[src/rtl/regcep_ctrl.sv]
// Arbitrates a cepstral-coefficient register file between the MFCC writer and the matcher reader,
// tracking how many complete frames are stored and flagging out-of-range reads.
module regcep_ctrl #(
  parameter int NCOEF  = 26,
  parameter int NFRAME = 256,
  parameter int WBURST = 4
) (
  input  logic        clk,
  input  logic        reset,
  input  logic        clear,
  input  logic        wr_req,
  input  logic [15:0] wr_data,
  output logic        wr_ack,
  input  logic        rd_req,
  input  logic [7:0]  rd_frame,
  input  logic [4:0]  rd_coef,
  output logic        rd_ack,
  output logic        rd_valid,
  output logic [15:0] rd_data,
  output logic        rd_err,
  output logic [12:0] cep_addr,
  output logic [15:0] cep_wdata,
  output logic        cep_wren,
  input  logic [15:0] cep_rdata,
  output logic [8:0]  frame_count,
  output logic        frame_done,
  output logic        full
);

  localparam int SW = $clog2(WBURST + 1);
  localparam logic [4:0]    LAST_COEF  = 5'(NCOEF - 1);
  localparam logic [4:0]    NCOEF_5    = 5'(NCOEF);
  localparam logic [8:0]    LAST_FRAME = 9'(NFRAME - 1);
  localparam logic [SW-1:0] BURST_MAX  = SW'(WBURST);

  typedef enum logic [1:0] {IDLE, WRITE, READ, FULL} state_t;

  state_t        state_q, state_d;
  logic [4:0]    coef_idx;
  logic [7:0]    frame_idx;
  logic [SW-1:0] wr_streak;
  logic          wr_elig, rd_elig, wr_grant, rd_grant, rd_oor;
  logic          last_coef;
  logic [12:0]   wr_addr, rd_addr;

  assign full      = (state_q == FULL);
  assign wr_ack    = wr_grant;
  assign rd_ack    = rd_grant;
  assign last_coef = (coef_idx == LAST_COEF);

  // Grant selection, register-file drive and next state; the writer yields once its streak hits WBURST
  always_comb begin
    wr_elig   = 1'b0;
    rd_elig   = 1'b0;
    wr_grant  = 1'b0;
    rd_grant  = 1'b0;
    cep_addr  = '0;
    cep_wdata = '0;
    cep_wren  = 1'b0;
    state_d   = state_q;
    wr_addr   = 13'(frame_idx) * 13'(NCOEF) + 13'(coef_idx);
    rd_addr   = 13'(rd_frame) * 13'(NCOEF) + 13'(rd_coef);
    rd_oor    = (rd_coef >= NCOEF_5) || ({1'b0, rd_frame} >= frame_count);

    if (!reset && !clear) begin
      wr_elig  = wr_req && !full;
      rd_elig  = rd_req;
      wr_grant = wr_elig && !(rd_elig && wr_streak >= BURST_MAX);
      rd_grant = rd_elig && !wr_grant;
    end

    if (wr_grant) begin
      cep_addr  = wr_addr;
      cep_wdata = wr_data;
      cep_wren  = 1'b1;
    end else if (rd_grant) begin
      cep_addr = rd_oor ? 13'd0 : rd_addr;
    end

    if (clear)
      state_d = IDLE;
    else if (state_q == FULL)
      state_d = FULL;
    else if (wr_grant && last_coef && frame_count == LAST_FRAME)
      state_d = FULL;
    else if (wr_grant)
      state_d = WRITE;
    else if (rd_grant)
      state_d = READ;
    else
      state_d = IDLE;
  end

  always_ff @(posedge clk or posedge reset) begin
    if (reset) begin
      state_q     <= IDLE;
      coef_idx    <= '0;
      frame_idx   <= '0;
      frame_count <= '0;
      wr_streak   <= '0;
      frame_done  <= 1'b0;
      rd_valid    <= 1'b0;
      rd_err      <= 1'b0;
      rd_data     <= '0;
    end else begin
      state_q    <= state_d;
      frame_done <= 1'b0;
      rd_valid   <= rd_grant;
      rd_err     <= rd_grant && rd_oor;
      if (rd_grant)
        rd_data <= rd_oor ? 16'd0 : cep_rdata;

      if (clear) begin
        coef_idx    <= '0;
        frame_idx   <= '0;
        frame_count <= '0;
        wr_streak   <= '0;
      end else begin
        if (wr_grant) begin
          if (last_coef) begin
            coef_idx    <= '0;
            frame_idx   <= frame_idx + 8'd1;
            frame_count <= frame_count + 9'd1;
            frame_done  <= 1'b1;
          end else begin
            coef_idx <= coef_idx + 5'd1;
          end
        end
        // Streak only counts writer wins while the reader is actually waiting
        if (rd_grant || !rd_req)
          wr_streak <= '0;
        else if (wr_grant)
          wr_streak <= wr_streak + SW'(1);
      end
    end
  end

endmodule

[config.mk]
export PLATFORM = asap7
export DESIGN_NAME = regcep_ctrl
export DESIGN_NICKNAME = d
export VERILOG_FILES = /design/src/rtl/regcep_ctrl.sv
export SDC_FILE = /design/constraint.sdc
export NUM_CORES = 1
export LEC_CHECK = 0
export ABC_AREA = 1
export BUFFER_PORTS_ARGS = -buffer_cell BUFx4_ASAP7_75t_R
export CORE_AREA = 1 1 15.2 15.4
export CORNER = WC
export CTS_CLUSTER_DIAMETER = 40
export DETAILED_ROUTE_END_ITERATION = 12
export DIE_AREA = 0 0 16.2 16.4
export GPL_TIMING_DRIVEN = 0
export HOLD_SLACK_MARGIN = 5.0
export PLACE_DENSITY_LB_ADDON = 0.3
export SYNTH_ARGS = -nofsm -noshare
export SYNTH_HDL_FRONTEND = slang
export SYNTH_SLANG_ARGS = --single-unit
export TNS_END_PERCENT = 5
[constraint.sdc]
# times in ps, capacitances in fF
create_clock -name clk -period 1160 [get_ports clk]
set_input_delay 232 -clock clk [delete_from_list [all_inputs] [get_ports clk]]
set_output_delay 232 -clock clk [all_outputs]
set_load 3 [all_outputs]
==> results of run 1 <==
==> flip-flops by register name (all words and copies together) (netlist names) <==
name	cells
rd_valid	1
frame_done	1
state_q	2
coef_idx	5
wr_streak	3
rd_data	16
frame_count	9
frame_idx	8
rd_err	1
==> cells in the final DEF, fill, tap and decap left out, drive strengths merged <==
master	n
AND2	38
AND3	35
AND5	3
AO21	29
AO22	20
AO32	3
AOI21	27
AOI211	1
AOI22	2
AOI221	1
BUF	148
DFFASRHQN	46
FA	10
INV	114
MAJ	3
NAND2	55
NAND3	14
NOR2	40
NOR3	5
OA21	14
OA211	3
OAI21	39
OAI22	4
OR2	2
OR3	9
TIEHI	46
XNOR2	8
XOR2	32
==> power breakdown <==
| part | switching, mW | internal, mW | total, mW |
|---|---|---|---|
| registers | 0.000774 | 0.0243 | 0.0251 |
| clock network | 0.0109 | 0.00743 | 0.0183 |
| logic | 0.0238 | 0.0204 | 0.0452 |
| total | 0.0354 | 0.0521 | 0.0886 |
==> worst register-to-register path: stages, from the launching register on <==
cell and delay [ps]:
DFFASRHQNx1 91, NOR2x1 33, INVx1 18, OA211x2 47, AND3x1 38, BUFx3 38
NAND2x1 33, NAND2x1 39, BUFx2 60, AND3x1 53, OA21x2 35, OA21x2 32
==> per-stage QoR <==
step	setup slack (ps)	utilization [%]	hold slack (ps)	TNS, ps
6_report	21.6	43.7	103	0
3_5_place_dp	-29.5	43.2	102	-81.5
3_3_place_gp	-32.8	43.0	103	-91.0
4_1_cts	8.12	43.6	103	0
2_1_floorplan	98.7	-	105	0
5_1_grt	0.0145	43.7	105	0
==> kinds of logic after synthesis <==
| kind of cell | after synthesis | synth area share, % |
|---|---|---|
| buf+inv | 146 | 11.9 |
| other cells | 1 | 0.0613 |
| compound gates | 143 | 22.8 |
| fa+ha+maj | 13 | 3.41 |
| flops | 46 | 24.4 |
| simple gates | 201 | 28.4 |
| xor+xnor | 40 | 9.03 |
==> per-layer routing <==
layer  up-vias  global-route usage, %  routed length [um]
M1        2127                      -                   -
M2        2881                   16.0                 599
M3         225                   14.3                 741
M4         112                   1.48                  76
M5           0                   2.22                 105
M6           0                      0                   0
M7           -                      0                   0
==> cell type report <==
class                   instances  area, um2
inverters                     114       5.47
repair buffers                109       11.3
flip-flops and latches         46       17.4
clock buffers                   7      0.656
multi-input cells             397       45.4
plain buffers                  32       3.08
tie cells                      46       2.01
fillers                      1118        114
well taps                     106       3.09
==> final timing paths <==
kind,start,slack [ps],endpoint,depth (start not counted)
min in group asynchronous,reset,176,frame_idx[0],2
setup reg to reg,state_q[1],616,frame_idx[7],11
max in group asynchronous,reset,884,frame_idx[4],3
hold / removal,rd_data[7],103,rd_data[7],2
hold reg to reg,rd_data[7],103,rd_data[7],2
setup / recovery,rd_frame[0],22,cep_addr[11],19
==> what timing repair did <==
action | 4_1_cts | 5_1_grt
setup endpoints to repair | 3 | 3
setup buffers | 1 | 2
hold buffers | 0 | 0
resized for setup | 0 | 2
pin swaps | 1 | 1
==> impl_metrics.prom, run 1 <==
# TYPE chip_impl_metric gauge
chip_impl_metric{name="dpl_cell_area",unit="um2"} 87.6
chip_impl_metric{name="vdd_drop_max",unit="mV"} 0.463
chip_impl_metric{name="dpl.hpwl",unit="um"} 1270
chip_impl_metric{name="numClockSinks",unit=""} 46
chip_impl_metric{name="routed_wire_length_per_instance",unit="um"} 1.78
chip_impl_metric{name="global_route.usage.total",unit="%"} 6.98
chip_impl_metric{name="vias_after_detailed_routing",unit=""} 5345
chip_impl_info{name="synth_top_flop_cell",value="DFFASRHQNx1"} 1
chip_impl_metric{name="layout_worst_path_cycle_share",unit="%"} 98.1
chip_impl_metric{name="layout-area-overhead-vs-synth",unit="%"} 23.9
chip_impl_metric{name="diodes",unit=""} 0
chip_impl_metric{name="port_buffers",unit=""} 104
chip_impl_metric{name="initial_utilization",unit="%"} 35.3
chip_impl_info{name="cell_breakdown_of_the_critical_path",value="BUFx4 > BUFx3 > XOR2x2 > OAI21x1 > NAND2x1 > NAND2x1 > FAx1 > INVx2 > FAx1 > INVx1 > OAI21x1 > NAND2x1 > NAND3x1 > NOR2x2 > NAND2x2 > NOR3x1 > OAI21x1 > NAND2x2 > BUFx4"} 1
chip_impl_metric{name="worst-path-buf-inv",unit=""} 5
chip_impl_metric{name="count_of_standard_cell_rows",unit=""} 53
chip_impl_metric{name="grt.overflow.total",unit=""} 0
chip_impl_metric{name="cp.arrival",unit="ps"} 906
chip_impl_info{name="crit_path_end_kind",value="primary output"} 1
chip_impl_metric{name="cap_violations",unit=""} 0
chip_impl_metric{name="drt-vias-per-instance",unit=""} 6.24
chip_impl_info{name="cts_tree",value="done"} 1
chip_impl_info{name="clock_tree.root_cell",value="BUFx4"} 1
chip_impl_metric{name="yosys.area.top_type_share",unit="%"} 24.4
chip_impl_metric{name="maxClockFrequency",unit="GHz"} 0.878
chip_impl_metric{name="final_design_area_no_fill",unit="um2"} 88.5
chip_impl_metric{name="clk_pin_slew",unit="ps"} 37
chip_impl_metric{name="ctsHtreeMaxLevel",unit=""} 2
chip_impl_metric{name="layoutNonFillerInstCount",unit=""} 857
chip_impl_metric{name="tritoncts_buffers",unit=""} 5
chip_impl_metric{name="drt-initial-drc-count",unit=""} 51
chip_impl_metric{name="finalNetCount",unit=""} 811
chip_impl_metric{name="synth_sequential_area_ratio",unit="%"} 24.4
chip_impl_info{name="path_class",value="in2out"} 1
chip_impl_metric{name="cts-root-to-sink-buffers",unit=""} 2
chip_impl_metric{name="syn_area_per_cell",unit="um2"} 0.121
chip_impl_info{name="worst_setup_path_start_kind",value="input port"} 1
chip_impl_metric{name="post_drt_antenna_nets",unit=""} 0
chip_impl_info{name="yosys.area.top_type",value="DFFASRHQNx1"} 1
chip_impl_info{name="post_synth_main_area_contributors",value="DFFASRHQNx1, XOR2x2, OAI21x1"} 1
chip_impl_info{name="cp_slowest_cell",value="XOR2x2"} 1
chip_impl_info{name="outcome",value="finished, final reports clean"} 1
chip_impl_metric{name="detailedRoute.firstPassIterationCount",unit=""} 3
chip_impl_metric{name="number_of_global_route_vias_before_repair",unit=""} 5057
chip_impl_metric{name="critical_path.max_stage_delay",unit="ps"} 69
chip_impl_metric{name="synth_warnings",unit=""} 1
chip_impl_metric{name="async_set_or_reset_register_ratio_after_synthesis",unit="%"} 100
chip_impl_metric{name="clock_latency",unit="ps"} 82
chip_impl_metric{name="placed_cells",unit=""} 847
chip_impl_metric{name="power.static_leakage",unit="nW"} 1150
chip_impl_metric{name="power.density_cell_area",unit="mW/mm2"} 1000
chip_impl_metric{name="max_slew.worst_pin.slew",unit="ps"} 118
chip_impl_metric{name="slew_viol_final",unit=""} 0
chip_impl_metric{name="syn-cell-area",unit="um2"} 71.4
chip_impl_metric{name="fp.dieW",unit="um"} 16.2
chip_impl_info{name="hold_class",value="reg2reg"} 1
chip_impl_metric{name="slew-limit-headroom",unit="%"} 63.2
chip_impl_metric{name="number_of_hold_violations_in_the_final_report",unit=""} 0
chip_impl_metric{name="path_max_fanout",unit=""} 10
chip_impl_metric{name="final_weighted_congestion_of_routability_driven_global_placement",unit=""} 0.542
chip_impl_info{name="worst_path_dominant_cell_family",value="simple AND/OR/NAND/NOR gates"} 1
chip_impl_metric{name="min_period",unit="ps"} 1138
chip_impl_metric{name="drc",unit=""} 0
chip_impl_metric{name="worstPathRequired",unit="ps"} 928
chip_impl_metric{name="syn_inst",unit=""} 590
chip_impl_info{name="grt_setup_unrepaired",value="no"} 1
chip_impl_metric{name="fp.dieH",unit="um"} 16.4
chip_impl_metric{name="ioPinCount",unit=""} 111
chip_impl_metric{name="coreArea",unit="um2"} 202
chip_impl_metric{name="die_footprint",unit="um2"} 266
chip_impl_metric{name="finalPower",unit="mW"} 0.0886
chip_impl_metric{name="drive_above_1_share",unit="%"} 37.3
chip_impl_info{name="synth_most_common_cell",value="INVx1"} 1
chip_impl_metric{name="ffs_latches_synth",unit=""} 46
chip_impl_metric{name="pin_count_of_the_biggest_net_entering_global_routing",unit=""} 21
chip_impl_metric{name="synth_cell_type_count",unit=""} 42
chip_impl_metric{name="skew",unit="ps"} 5.90
chip_impl_metric{name="global_route_wire_length_before_repair",unit="um"} 2420
chip_impl_info{name="post_synth_most_frequent_cells",value="INVx1, NAND2x1, DFFASRHQNx1"} 1
chip_impl_metric{name="wirelength",unit="um"} 1520
chip_impl_metric{name="finalSetupViolCount",unit=""} 0
Note: power is estimated with default switching activity, not from simulation.
==> run 2, diff against run 1 <==
PLACE_DENSITY = 0.54   (was default)
PLACE_DENSITY_LB_ADDON = default   (was 0.3)
==> run 2 against run 1 <==
  * Wire length up 6.4%
  * Final cell count up 0.47%
  * Combinational power up 0.9%
  * Die area unchanged
  * Critical path depth down 1
  * Sequential power about the same
  * Final area up 0.46%
  * Largest cell class unchanged
  * Sequential cell count unchanged
  * Utilization up 0.20 points
  * Global-route usage up 0.37 points
  * Highest routed layer unchanged
==> impl_metrics.prom, run 2 (synthesized netlist as in run 1, its figures left out) <==
# TYPE chip_impl_metric gauge
chip_impl_info{name="outcome",value="finished, final reports clean"} 1
chip_impl_metric{name="slew-limit-headroom",unit="%"} 62.6
chip_impl_metric{name="number_of_global_route_vias_before_repair",unit=""} 5255
chip_impl_info{name="largest_reg_by_ff_count",value="rd_data"} 1
chip_impl_metric{name="power.static_leakage",unit="nW"} 1150
chip_impl_metric{name="worst_hold_path.num_cells",unit=""} 2
chip_impl_metric{name="min_period",unit="ps"} 1125
chip_impl_metric{name="layout-area-overhead-vs-synth",unit="%"} 24.5
chip_impl_metric{name="ioPinCount",unit=""} 111
chip_impl_info{name="cell_breakdown_of_the_critical_path",value="BUFx4 > BUFx3 > XOR2x2 > OAI21x1 > NAND2x1 > NAND2x1 > FAx1 > INVx1 > FAx1 > BUFx2 > OAI21x1 > NAND2x1 > NAND3x1 > NOR2x2 > NAND2x2 > XOR2x1 > OAI22x1 > BUFx4"} 1
chip_impl_metric{name="p_int",unit="mW"} 0.0544
chip_impl_metric{name="final_weighted_congestion_of_routability_driven_global_placement",unit=""} 0.561
chip_impl_metric{name="global_route_wire_length_before_repair",unit="um"} 2550
chip_impl_metric{name="m4_length",unit="um"} 76
chip_impl_metric{name="finalNetCount",unit=""} 814
chip_impl_metric{name="die_footprint",unit="um2"} 266
chip_impl_info{name="worst_path_dominant_cell_family",value="buffers and inverters"} 1
chip_impl_metric{name="grt.overflow.total",unit=""} 0
chip_impl_metric{name="diodes",unit=""} 0
chip_impl_info{name="largestRegisters",value="rd_data (16), frame_count (9), frame_idx (8)"} 1
chip_impl_info{name="cp_slowest_cell",value="XOR2x2"} 1
chip_impl_metric{name="port_buffers",unit=""} 104
chip_impl_metric{name="skew",unit="ps"} 6.66
chip_impl_metric{name="cap_violations",unit=""} 0
chip_impl_metric{name="ctsHoldBuffers",unit=""} 0
chip_impl_metric{name="pin_count_of_the_biggest_net_entering_global_routing",unit=""} 21
chip_impl_metric{name="clock_latency",unit="ps"} 85
chip_impl_metric{name="vias_after_detailed_routing",unit=""} 5435
chip_impl_metric{name="number_of_filler_instances_in_the_final_layout",unit=""} 1078
chip_impl_metric{name="vdd_drop_max",unit="mV"} 0.562
chip_impl_metric{name="layout_worst_path_cycle_share",unit="%"} 97.0
chip_impl_info{name="grt_setup_unrepaired",value="no"} 1
chip_impl_metric{name="m3RoutedLength",unit="um"} 826
chip_impl_metric{name="share_seq_of_total_power",unit="%"} 26.9
chip_impl_metric{name="drc",unit=""} 0
chip_impl_info{name="crit_path_end_kind",value="primary output"} 1
chip_impl_metric{name="seqCellArea",unit="um2"} 17.4
chip_impl_metric{name="initial_utilization",unit="%"} 35.3
chip_impl_metric{name="cp.arrival",unit="ps"} 893
chip_impl_metric{name="comb_power_share",unit="%"} 48.8
chip_impl_metric{name="ctsHtreeMaxLevel",unit=""} 2
chip_impl_info{name="hold_class",value="reg2reg"} 1
chip_impl_metric{name="tritoncts_buffers",unit=""} 5
chip_impl_metric{name="coreArea",unit="um2"} 202
chip_impl_metric{name="numClockSinks",unit=""} 46
chip_impl_metric{name="timing.reg2reg.worst_path_depth",unit=""} 11
chip_impl_metric{name="drive_above_1_share",unit="%"} 37.5
chip_impl_metric{name="largest_register_ffs",unit=""} 16
chip_impl_metric{name="wl_m2",unit="um"} 615
chip_impl_metric{name="clk_pin_slew",unit="ps"} 40
chip_impl_metric{name="post_cts_resized",unit=""} 0
chip_impl_info{name="final_cell_mix",value="BUFx4, INVx1, NAND2x1"} 1
chip_impl_metric{name="power.share.clock",unit="%"} 24.3
chip_impl_metric{name="crit_cells",unit=""} 18
chip_impl_metric{name="finalPower",unit="mW"} 0.0934
chip_impl_metric{name="worst-path-buf-inv",unit=""} 5
chip_impl_metric{name="timing.hold.ws",unit="ps"} 103
chip_impl_metric{name="drt-initial-drc-count",unit=""} 128
chip_impl_metric{name="dpl.hpwl",unit="um"} 1370
chip_impl_info{name="worst_setup_path_start_kind",value="input port"} 1
chip_impl_metric{name="detailedRoute.firstPassIterationCount",unit=""} 5
chip_impl_info{name="path_class",value="in2out"} 1
chip_impl_metric{name="power.density_cell_area",unit="mW/mm2"} 1050
chip_impl_metric{name="finalSetupViolCount",unit=""} 0
chip_impl_metric{name="number_of_hold_violations_in_the_final_report",unit=""} 0
chip_impl_metric{name="post_drt_antenna_nets",unit=""} 0
chip_impl_info{name="clock_tree.root_cell",value="BUFx4"} 1
chip_impl_metric{name="multi_input_comb_area",unit="um2"} 45.4
chip_impl_metric{name="critical_path.max_stage_delay",unit="ps"} 60
chip_impl_metric{name="switching_power",unit="mW"} 0.0378
chip_impl_metric{name="path_max_fanout",unit=""} 10
chip_impl_metric{name="fp.dieH",unit="um"} 16.4
chip_impl_metric{name="drt-vias-per-instance",unit=""} 6.31
chip_impl_metric{name="fp.dieW",unit="um"} 16.2
chip_impl_metric{name="max_slew.worst_pin.slew",unit="ps"} 120
chip_impl_metric{name="maxClockFrequency",unit="GHz"} 0.889
chip_impl_info{name="cts_tree",value="done"} 1
chip_impl_metric{name="wirelength",unit="um"} 1620
chip_impl_metric{name="slew_viol_final",unit=""} 0
chip_impl_metric{name="cts-root-to-sink-buffers",unit=""} 2
chip_impl_metric{name="global_route.usage.total",unit="%"} 7.35
chip_impl_metric{name="count_of_standard_cell_rows",unit=""} 53
chip_impl_metric{name="worstPathRequired",unit="ps"} 928
chip_impl_metric{name="power.switching_fraction",unit="%"} 40.4
chip_impl_info{name="mostFrequentLayoutCell",value="BUFx4"} 1
chip_impl_metric{name="routed_wire_length_per_instance",unit="um"} 1.88
chip_impl_info{name="crit_path_most_repeated_cell",value="NAND2x1"} 1
run 2: power groups by stage:
stage               Combinational [mW]  Sequential [mW]  Clock (mW)
finish                          0.0456           0.0251      0.0227
global route                    0.0477           0.0252      0.0244
CTS                             0.0454           0.0251      0.0233
detailed placement              0.0450           0.0258           0
global placement                0.0444           0.0258           0
floorplan                       0.0344           0.0257           0
run 2: repair_timing:
| action | CTS | global route |
|---|---|---|
| setup buffers | 2 | 4 |
| setup endpoints to repair | 3 | 3 |
| gates cloned | 0 | 0 |
| endpoints found under the hold margin | 0 | 0 |
| pin swaps | 1 | 3 |
run 2: layer usage:
metal	global-route usage [%]	share of wire (%)	vias up
M7	0	0	-
M6	0	0	0
M5	2.22	6.2	0
M4	1.45	4.7	109
M3	15.8	51	236
M2	16.1	38	2956
M1	-	-	2134
run 2: worst paths after layout:
kind / startpoint / slack (ps) / end
worst max-delay path: rd_frame[0] / 35 / cep_addr[10]
worst min-delay path: rd_data[0] / 103 / rd_data[0]
worst max register to register: state_q[1] / 613 / frame_idx[7]
worst min register to register: rd_data[0] / 103 / rd_data[0]
max in group asynchronous: reset / 879 / wr_streak[2]
min in group asynchronous: reset / 177 / state_q[1]
run 2: tightest hold or removal path: cells and delay by family (launching register included):
family	cells	cell delay, ps
buffers and inverters	1	15
flip-flops	1	82
AO/OA/AOI/OAI	1	34
run 2: stage by stage:
stage | util [%] | worst slack [ps] | TNS (ps) | instances | instance area (um2)
finish | 43.9 | 34.9 | 0 | 861 | 88.9
global route | 43.9 | 6.53 | 0 | 861 | 88.9
CTS | 43.7 | 3.32 | 0 | 857 | 88.6
detailed placement | 43.2 | -36.4 | -103 | 847 | 87.5
global placement | 43.0 | -31.0 | -85.5 | 845 | 87.0
floorplan | - | 98.7 | 0 | 635 | 73.3
run 2: cell type report:
type | instances | share of cell area, %
plain buffers | 32 | 3.46
clock buffers | 6 | 0.804
clock inverters | 2 | 0.213
inverters | 114 | 6.14
multi-input cells | 397 | 51.1
flip-flops and latches | 46 | 19.6
well taps | 106 | 3.48
tie cells | 46 | 2.26
repair buffers | 112 | 13.0
==> run 3, diff against run 2 <==
ABC_AREA = default   (was 1)
CORE_AREA = 1 1 14.8 15   (was 1 1 15.2 15.4)
DIE_AREA = 0 0 15.8 16   (was 0 0 16.2 16.4)
PLACE_DENSITY = 0.55   (was 0.54)
==> run 3 against run 2 <==
  * Non-clock buffer count up 12
  * Register-to-register slack got worse by 68 ps
  * Setup slack got worse by 13 ps
  * Clock skew shrank 1.8 ps
  * Global-route usage rose by 0.81 points
  * Clock power barely moved
  * Critical endpoint is now cep_addr[11]
  * Critical path depth shrank 4
==> impl_metrics.prom, run 3 <==
# TYPE chip_impl_metric gauge
chip_impl_metric{name="power.static_leakage",unit="nW"} 1180
chip_impl_info{name="cp_slowest_cell",value="OR5x1"} 1
chip_impl_metric{name="finalNetCount",unit=""} 780
chip_impl_metric{name="slew-limit-headroom",unit="%"} 51.9
chip_impl_metric{name="clock_latency",unit="ps"} 84
chip_impl_info{name="final_cell_mix",value="BUFx4, INVx1, AND3x1"} 1
chip_impl_info{name="outcome",value="finished, final reports clean"} 1
chip_impl_info{name="worst_setup_path_start_kind",value="input port"} 1
chip_impl_info{name="cts_tree",value="done"} 1
chip_impl_metric{name="vias_after_detailed_routing",unit=""} 5641
chip_impl_info{name="post_synth_main_area_contributors",value="DFFASRHQNx1, AND3x1, XNOR2x2"} 1
chip_impl_info{name="largestRegisters",value="rd_data (16), frame_count (9), frame_idx (8)"} 1
chip_impl_info{name="yosys.area.top_type",value="DFFASRHQNx1"} 1
chip_impl_info{name="synth_top_flop_cell",value="DFFASRHQNx1"} 1
chip_impl_metric{name="syn-cell-area",unit="um2"} 67.5
chip_impl_metric{name="skew",unit="ps"} 4.88
chip_impl_metric{name="syn_area_per_cell",unit="um2"} 0.122
chip_impl_metric{name="numClockSinks",unit=""} 46
chip_impl_metric{name="cap_violations",unit=""} 0
chip_impl_metric{name="post_drt_antenna_nets",unit=""} 0
chip_impl_metric{name="cts-root-to-sink-buffers",unit=""} 2
chip_impl_metric{name="critical_path.max_stage_delay",unit="ps"} 80
chip_impl_metric{name="number_of_global_route_vias_before_repair",unit=""} 5163
chip_impl_metric{name="async_set_or_reset_register_ratio_after_synthesis",unit="%"} 100
chip_impl_metric{name="syn_inst",unit=""} 555
chip_impl_metric{name="pin_count_of_the_biggest_net_entering_global_routing",unit=""} 22
chip_impl_metric{name="die_footprint",unit="um2"} 253
chip_impl_metric{name="ctsHtreeMaxLevel",unit=""} 2
chip_impl_metric{name="path_max_fanout",unit=""} 16
chip_impl_info{name="grt_setup_unrepaired",value="no"} 1
chip_impl_metric{name="coreArea",unit="um2"} 190
chip_impl_metric{name="ioPinCount",unit=""} 111
chip_impl_metric{name="vdd_drop_max",unit="mV"} 0.418
chip_impl_metric{name="slew_viol_final",unit=""} 0
chip_impl_metric{name="global_route.usage.total",unit="%"} 8.16
chip_impl_metric{name="placed_cells",unit=""} 812
chip_impl_metric{name="drive_above_1_share",unit="%"} 42.9
chip_impl_metric{name="port_buffers",unit=""} 108
chip_impl_metric{name="finalSetupViolCount",unit=""} 0
chip_impl_metric{name="clk_pin_slew",unit="ps"} 42
chip_impl_info{name="mostFrequentLayoutCell",value="BUFx4"} 1
chip_impl_metric{name="initial_utilization",unit="%"} 35.6
chip_impl_metric{name="layoutNonFillerInstCount",unit=""} 823
chip_impl_metric{name="cp.arrival",unit="ps"} 906
chip_impl_info{name="path_class",value="in2out"} 1
chip_impl_metric{name="routed_wire_length_per_instance",unit="um"} 2.09
chip_impl_metric{name="final_weighted_congestion_of_routability_driven_global_placement",unit=""} 0.571
chip_impl_metric{name="max_slew.worst_pin.slew",unit="ps"} 154
chip_impl_info{name="largest_reg_by_ff_count",value="rd_data"} 1
chip_impl_metric{name="drt-vias-per-instance",unit=""} 6.85
chip_impl_info{name="hold_class",value="reg2reg"} 1
chip_impl_metric{name="tritoncts_buffers",unit=""} 5
chip_impl_metric{name="worst-path-buf-inv",unit=""} 4
chip_impl_metric{name="diodes",unit=""} 0
chip_impl_metric{name="ffs_latches_synth",unit=""} 46
chip_impl_metric{name="synth_sequential_area_ratio",unit="%"} 25.8
chip_impl_info{name="cell_breakdown_of_the_critical_path",value="BUFx4f > XNOR2x2 > XNOR2x2 > FAx1 > INVx1 > FAx1 > INVx1 > MAJx2 > AO221x1 > OR5x1 > AND3x1 > OA211x2 > AO221x1 > BUFx4"} 1
chip_impl_metric{name="wirelength",unit="um"} 1720
chip_impl_metric{name="fp.dieW",unit="um"} 15.8
chip_impl_metric{name="grt.overflow.total",unit=""} 0
chip_impl_metric{name="layout-area-overhead-vs-synth",unit="%"} 26.1
chip_impl_info{name="crit_path_end_kind",value="primary output"} 1
chip_impl_metric{name="number_of_hold_violations_in_the_final_report",unit=""} 0
chip_impl_metric{name="fp.dieH",unit="um"} 16
chip_impl_info{name="clock_tree.root_cell",value="BUFx4"} 1
chip_impl_metric{name="count_of_standard_cell_rows",unit=""} 51
chip_impl_metric{name="ctsHoldBuffers",unit=""} 0
chip_impl_metric{name="maxClockFrequency",unit="GHz"} 0.878
chip_impl_metric{name="synth_warnings",unit=""} 1
chip_impl_metric{name="largest_register_ffs",unit=""} 16
chip_impl_metric{name="detailedRoute.firstPassIterationCount",unit=""} 3
chip_impl_metric{name="min_period",unit="ps"} 1138
chip_impl_metric{name="yosys.area.top_type_share",unit="%"} 25.8
chip_impl_metric{name="power.density_cell_area",unit="mW/mm2"} 928
chip_impl_info{name="post_synth_most_frequent_cells",value="INVx1, AND3x1, AO21x1"} 1
chip_impl_info{name="worst_path_dominant_cell_family",value="compound AO/OA/AOI/OAI gates"} 1
chip_impl_metric{name="drt-initial-drc-count",unit=""} 136
chip_impl_metric{name="synth_cell_type_count",unit=""} 41
chip_impl_metric{name="dpl.hpwl",unit="um"} 1410
chip_impl_metric{name="worstPathRequired",unit="ps"} 928
chip_impl_metric{name="layout_worst_path_cycle_share",unit="%"} 98.1
chip_impl_metric{name="number_of_filler_instances_in_the_final_layout",unit=""} 1018
chip_impl_metric{name="global_route_wire_length_before_repair",unit="um"} 2660
chip_impl_metric{name="finalPower",unit="mW"} 0.0790
chip_impl_metric{name="drc",unit=""} 0
chip_impl_info{name="synth_most_common_cell",value="INVx1"} 1
==> run 3: cell count changes in the layout (fill, tap and decap cells not counted), moves of 18 or more <==
cell,delta
AND3x1,+26
OAI21x1,-26
NAND2x1,-34
INVx1,-26
XNOR2x2,+24
AOI21x1,-20
OR3x1,+18
AO21x1,+18
==> run 3: final timing paths <==
| kind | to | slack (ps) | start | depth (start not counted) |
|---|---|---|---|---|
| min | rd_data[14] | 101 | rd_data[14] | 2 |
| min reg2reg | rd_data[14] | 101 | rd_data[14] | 2 |
| max in group asynchronous | frame_idx[5] | 882 | reset | 3 |
| min in group asynchronous | rd_data[14] | 178 | reset | 2 |
| max | cep_addr[11] | 22 | rd_frame[2] | 14 |
| max reg2reg | rd_data[7] | 544 | frame_count[1] | 10 |
==> run 3: stage by stage <==
| step | util, % | TNS [ps] | setup WS (ps) | hold slack, ps | cell area [um2] |
|---|---|---|---|---|---|
| final | 44.9 | 0 | 21.7 | 101 | 85.1 |
| after global routing | 44.9 | 0 | 3.33 | 104 | 85.1 |
| after CTS | 44.7 | 0 | 3.43 | 102 | 84.8 |
| after detailed placement | 44.3 | -107 | -45.1 | 102 | 83.9 |
| after global placement | 44.0 | -94.1 | -41.6 | 102 | 83.5 |
| after floorplan | - | 0 | 65.2 | 102 | 69.5 |
==> run 3: cell type report <==
cell class / count / area (um2) / share of cell area [%]
buffer: 41 / 3.32 / 3.90
clock inverter: 1 / 0.102 / 0.120
multi-input combinational: 388 / 43.2 / 50.7
timing repair buffer: 115 / 11.9 / 14.0
clock buffer: 7 / 0.787 / 0.925
inverter: 77 / 3.46 / 4.06
tie: 46 / 2.01 / 2.36
sequential: 46 / 17.4 / 20.5
tap: 102 / 2.97 / 3.49
==> run 3: tightest hold or removal path: stages, from the launching register on <==
cell         delay, ps
DFFASRHQNx1         83
INVx1               16
AO21x1              31
==> run 3: timing repair <==
| action | CTS | global route |
|---|---|---|
| endpoints found under the setup margin | 3 | 2 |
| cloned | 0 | 0 |
| setup buffers | 1 | 4 |
| gates resized for setup | 2 | 4 |
| pin swaps | 4 | 5 |
==> run 3: cell families (layout without fill, tap and decap cells) <==
group	after synthesis	in the layout	share of synthesized area (%)
AND/OR/NAND/NOR	194	194	26.3
AO/OA/AOI/OAI	124	124	20.8
buffers and inverters	120	241	10.2
XOR/XNOR	49	49	11.7
flip-flops	46	46	25.8
adder cells (fa/ha/maj)	21	21	5.16
other	1	46	0.0648
==> run 3: layer usage <==
| layer | global-route usage [%] | routed length (um) |
|---|---|---|
| M2 | 18.8 | 680 |
| M3 | 16.7 | 837 |
| M4 | 2.28 | 140 |
| M5 | 1.86 | 59 |
| M6 | 0 | 0 |
| M7 | 0 | 0 |
==> run 3: where the power goes <==
group	total, mW	switching [mW]	internal, mW
Sequential	0.0218	0.000295	0.0214
Combinational	0.0346	0.0165	0.0170
Clock	0.0226	0.0125	0.0100
Total	0.0790	0.0293	0.0485
